**src/rtl/pl_pkg.sv**
```systemverilog
// Shared types and constants for the program loader.
// Optional trailing checksum byte: define PROG_LOADER_CHECKSUM_EN.
package pl_pkg;

  localparam int W_DEF      = 16;
  localparam int ADDR_W_DEF = 10;

  // Header is big-endian: the count high byte arrives first.
  localparam int HDR_HI_IDX = 0;
  localparam int HDR_LO_IDX = 1;
  localparam int HDR_BYTES  = 2;

  typedef enum logic [2:0] {
    IDLE,
    CNT_HI,
    CNT_LO,
    DATA_HI,
    DATA_LO,
`ifdef PROG_LOADER_CHECKSUM_EN
    CHK,
`endif
    DONE,
    ERR
  } pl_state_t;

endpackage

```
**src/rtl/pl_word_asm.sv**
```systemverilog
// Pairs program bytes into words and drives the imem write port.
// The write strobe is registered here and suppressed while rst is high.
module pl_word_asm
  import pl_pkg::*;
#(
  parameter int W      = W_DEF,
  parameter int ADDR_W = ADDR_W_DEF
) (
  input  logic              clk,
  input  logic              rst,
  input  logic              hi_we,
  input  logic              lo_we,
  input  logic [7:0]        byte_in,
  input  logic [ADDR_W-1:0] addr_in,
  output logic              imem_we,
  output logic [ADDR_W-1:0] imem_addr,
  output logic [W-1:0]      imem_wdata
);

  logic [7:0] hi_q;
  logic       we_q;

  always_ff @(posedge clk) begin
    if (rst) begin
      hi_q       <= '0;
      we_q       <= 1'b0;
      imem_addr  <= '0;
      imem_wdata <= '0;
    end else begin
      we_q <= lo_we;
      if (hi_we) hi_q <= byte_in;
      if (lo_we) begin
        imem_addr  <= addr_in;
        imem_wdata <= W'({hi_q, byte_in});
      end
    end
  end

  // A reset landing on the strobe cycle cancels the pending write.
  assign imem_we = we_q & ~rst;

endmodule

```
**src/rtl/prog_loader.sv**
```systemverilog
// Byte-stream program loader that fills imem and holds the CPU in reset.
// Optional trailing checksum byte: define PROG_LOADER_CHECKSUM_EN.
module prog_loader
  import pl_pkg::*;
#(
  parameter int W      = W_DEF,
  parameter int ADDR_W = ADDR_W_DEF
) (
  input  logic              clk,
  input  logic              rst,
  input  logic              load_start,
  input  logic [7:0]        byte_in,
  input  logic              byte_valid,
  output logic              byte_ready,
  output logic              imem_we,
  output logic [ADDR_W-1:0] imem_addr,
  output logic [W-1:0]      imem_wdata,
  output logic              cpu_rst,
  output logic              done,
  output logic              error
);

  pl_state_t         state, state_n;
  logic [15:0]       count;
  logic [15:0]       cnt_full;
  logic [ADDR_W-1:0] idx;
  logic              xfer;
  logic              last;
  logic              start;
  logic              hi_we;
  logic              lo_we;
`ifdef PROG_LOADER_CHECKSUM_EN
  logic [7:0]        csum;
`endif

  assign xfer     = byte_valid & byte_ready;
  assign cnt_full = {count[15:8], byte_in};
  assign last     = 17'(idx) == (17'(count) - 17'd1);
  assign hi_we    = xfer & (state == DATA_HI);
  assign lo_we    = xfer & (state == DATA_LO);

  always_comb begin
    state_n    = state;
    byte_ready = 1'b0;
    start      = 1'b0;
    unique case (state)
      IDLE, DONE, ERR: begin
        if (load_start) begin
          state_n = CNT_HI;
          start   = 1'b1;
        end
      end
      CNT_HI: begin
        byte_ready = 1'b1;
        if (xfer) state_n = CNT_LO;
      end
      CNT_LO: begin
        byte_ready = 1'b1;
        if (xfer) begin
          if (cnt_full == 16'd0)
            state_n = DONE;
          else if (17'(cnt_full) > (17'd1 << ADDR_W))
            state_n = ERR;
          else
            state_n = DATA_HI;
        end
      end
      DATA_HI: begin
        byte_ready = 1'b1;
        if (xfer) state_n = DATA_LO;
      end
      DATA_LO: begin
        byte_ready = 1'b1;
        if (xfer) begin
`ifdef PROG_LOADER_CHECKSUM_EN
          state_n = last ? CHK : DATA_HI;
`else
          state_n = last ? DONE : DATA_HI;
`endif
        end
      end
`ifdef PROG_LOADER_CHECKSUM_EN
      CHK: begin
        byte_ready = 1'b1;
        if (xfer) state_n = (byte_in == csum) ? DONE : ERR;
      end
`endif
      default: state_n = IDLE;
    endcase
  end

  always_ff @(posedge clk) begin
    if (rst) begin
      state <= IDLE;
      count <= '0;
      idx   <= '0;
`ifdef PROG_LOADER_CHECKSUM_EN
      csum  <= '0;
`endif
    end else begin
      state <= state_n;
      if (start) begin
        count <= '0;
        idx   <= '0;
`ifdef PROG_LOADER_CHECKSUM_EN
        csum  <= '0;
`endif
      end
      if (xfer && state == CNT_HI) count[15:8] <= byte_in;
      if (xfer && state == CNT_LO) count[7:0]  <= byte_in;
      if (lo_we && !last) idx <= idx + 1'b1;
`ifdef PROG_LOADER_CHECKSUM_EN
      if (xfer && state != CHK) csum <= csum ^ byte_in;
`endif
    end
  end

  assign cpu_rst = (state != DONE);
  assign done    = (state == DONE);
  assign error   = (state == ERR);

  pl_word_asm #(
    .W      (W),
    .ADDR_W (ADDR_W)
  ) u_asm (
    .clk        (clk),
    .rst        (rst),
    .hi_we      (hi_we),
    .lo_we      (lo_we),
    .byte_in    (byte_in),
    .addr_in    (idx),
    .imem_we    (imem_we),
    .imem_addr  (imem_addr),
    .imem_wdata (imem_wdata)
  );

endmodule

```
**config.mk**
```make
export PLATFORM = ihp-sg13g2
export DESIGN_NAME = prog_loader
export DESIGN_NICKNAME = d
export VERILOG_FILES = /design/src/rtl/pl_pkg.sv /design/src/rtl/pl_word_asm.sv /design/src/rtl/prog_loader.sv
export SDC_FILE = /design/constraint.sdc
export NUM_CORES = 1
export LEC_CHECK = 0
export BUFFER_PORTS_ARGS = -buffer_cell sg13g2_buf_4
export CORE_ASPECT_RATIO = 1.2
export CORE_MARGIN = 20
export CORE_UTILIZATION = 60
export CTS_BUF_LIST = sg13g2_buf_16
export CTS_CLUSTER_DIAMETER = 80
export DETAILED_ROUTE_END_ITERATION = 6
export PLACE_DENSITY_LB_ADDON = 0.05
export SYNTH_ARGS = -nofsm -noshare
export SYNTH_HDL_FRONTEND = slang
export SYNTH_SLANG_ARGS = --single-unit
export TNS_END_PERCENT = 1
```
**constraint.sdc**
```tcl
create_clock -name clk -period 3.4 [get_ports clk]
set_input_delay 0.51 -clock clk [delete_from_list [all_inputs] [get_ports clk]]
set_output_delay 0.51 -clock clk [all_outputs]
set_load 0.02 [all_outputs]
```
==> out/metrics.yaml <==
outcome: "finished, violations left"
violations: "max-fanout violations"
num_vias: 3000
switchingPower_uw: 376.6
worst-endpoint-required_ps: 3460
register_area_um2: 3135
wire_per_inst_um: 22.90
total_leakage_power_nw: 167.1
antenna_left: 0
hold_depth: 2
synth_top_flop_cell: "dfrbpq_1"
firstDrtPassIters: 4
critPathKind: "register to register"
cp_slowest_stage_delay_ps: 310
grt_max_degree: 17
synthCells: 380
tightest_slew_ps: 389.2
htree_levels: 4
yosys-top-cells-area: "dfrbpq_1 53%, nand2_1 9.3%, a21oi_1 6.3%, o21ai_1 4.3%, a22oi_1 3.5%"
fin_skew_ps: 12.36
port_buffers: 42
crit_path_cell_trace: "or4_1, nor4_2, mux2_1, a21o_1, nand4_1, a21o_1, buf_1, o21ai_1"
crit_path_frequent_cell: "a21o_1"
fin_setup_tns_ps: 0
num_rows: 28
ys_seq_elements: 64
nNetsFinal: 515
r2r-end: "idx[6]"
final_common_cell: "nand2_1"
die_height_um: 149.0
hold_buffers: 0
diodes: 0
gp_congestion: 0.5130
cts_resized: 0
ios: 43
drive_above_1_share: 0.1198
intPower_mw: 1.827
r2r_cells: 8
root_buffer: "buf_16"
period_share: 0.5535
fin_crit_ps: 1882
grt_pass1_wl_um: 18730
yosysTopAreaCell: "dfrbpq_1"
clk_latency_ps: 210
postSynthAreaPerCell_um2: 15.64
clkPwrFrac: 0.444
rsz0062_at_grt: "no"
drtIter0Drc: 296
hold_start: "u_asm.hi_q[5]"
numCtsBuffers: 17
min_to: "u_asm.imem_wdata[13]"
drv_cap: 0
clock-sinks: 64
die_w_um: 130.8
tritoncts: "built"
ys_seq_area_frac: 0.5277
yosysUniqueCellTypes: 29
power.density_nw_per_um2: 283.8
max_clock_freq_mhz: 531.3
reg2reg_from: "count[0]"
critPathMaxFanout: 8
grt_overflow_total: 0
syn_to_final_growth_pct: 30.69
antenna_found_initial: 0
core_um2: 9551
tapCellCount: 0
cts_buffer_depth: 2
comb_power_share: 0.075
grt_use_total: 0.08623
arrival_ps: 1940
switching_share: 0.1708
syn_area_um2: 5942
ys_warn_count: 1
drcViolationCount: 0
first_global_vias: 2891
drt_wl_total_um: 11470
viasPerCell: 5.988
seqPwrFrac: 0.481
relSlewSlack: 0.8448
multiInputGateArea_um2: 2537
post-cts-setup-buffer-count: 0
start_kind: "register"
hp-class: "register to register"
finalHoldViolations: 0
hpwl_um: 8583
dieArea_um2: 19500
cp-end-kind: "register"
setup_viol: 0
vdd_ir_drop_max_uv: 3309
start_util: 0.6222
drv_fanout: 1
filler_cell_count: 378
synth_top_area_share: 0.5277
r2r_slack_ps: 1520
mostFrequentLayoutCells: "76 x nand2_1, 64 x dfrbpq_1, 64 x tiehi, 42 x buf_4, 41 x a21oi_1"
slew_violations: 0
crit_path_top_delay_cell: "or4_1"
clk_pin_slew_worst_paths_ps: 20
power_mw: 2.204
[power by group through the flow]
stage	logic [mW]	registers [mW]	clock network, mW
floorplan	0.117	1.06	0
global route	0.180	1.06	1.02
global placement	0.156	1.07	0
detailed placement	0.159	1.07	0
CTS	0.161	1.06	0.990
finish	0.164	1.06	0.979
[per-stage QoR]
step / setup slack, ps / std cells / utilization / hold WS (ps) / cell area (um^2)
finish: 1518 / 501 / 0.8131 / 291.3 / 7766
global route: 1398 / 501 / 0.8131 / 306.8 / 7766
CTS: 1538 / 501 / 0.8131 / 294.2 / 7766
detailed placement: 1545 / 484 / 0.7323 / 288.0 / 6995
global placement: 1607 / 484 / 0.7323 / 279.4 / 6995
floorplan: 1941 / 443 / - / 273.2 / 6399
[final cells by class]
cell class	instances	share of cell area
Sequential cell	64	0.4037
Multi-Input combinational cell	276	0.3266
Timing Repair Buffer	65	0.1000
Clock buffer	17	0.09930
Tie cell	64	0.05981
Inverter	15	0.01051
[cell usage after synthesis, types with 3 or more instances]
cell type and count:
nor3_1 16, a21oi_1 41, and2_1 4, and3_1 6
nor2_1 27, nand2_1 76, nor4_1 8, buf_1 23
nor2b_1 5, a21o_1 3, xnor2_1 11, a22oi_1 19
o21ai_1 28, nand3_1 10, inv_1 15, nand2b_1 5
or2_1 3, dfrbpq_1 64
[cells by family (layout without fill, tap and decap cells)]
family,count (synthesis),in the layout,synth area share
AOI/OAI and AO/OA,92,92,0.1489
xor gates and xnor gates,13,13,0.03176
buffers and inverters,39,97,0.04428
DFF,64,64,0.5277
muxes,2,2,0.006108
other,1,64,0.001222
and+or+nand+nor,169,169,0.2400
[flip-flops by register name (all words and copies together) (netlist names)]
name and cells:
count 16, u_asm.imem_wdata 16, idx 10, u_asm.imem_addr 10, u_asm.hi_q 8, state 3, u_asm.we_q 1
[worst max-delay path: cells and delay by family (launching register included)]
family                 cells  cell delay (ps)
AOI/OAI and AO/OA          3              470
buffers and inverters      1              160
DFF                        1              220
muxes                      1              140
and+or+nand+nor            3              760
[worst max-delay path by stage]
stage                    start             endpoint  slack [ps]  cells after the start
finish                count[0]               idx[6]        1520                      8
floorplan                  rst              imem_we        1940                      3
global placement    byte_valid  u_asm.imem_wdata[0]        1610                      8
global route          count[0]               idx[6]        1400                      8
CTS                   count[0]               idx[6]        1540                      8
detailed placement    count[0]               idx[8]        1540                      8
[routing by layer]
metal,vias to the layer above,wire length (um),track usage
Metal4,5,716,0.0009970
Metal5,-,16,0
Metal3,124,4335,0.1096
Metal2,1330,6404,0.2565
Metal1,1541,-,-
(Power assumes the default switching activity.)
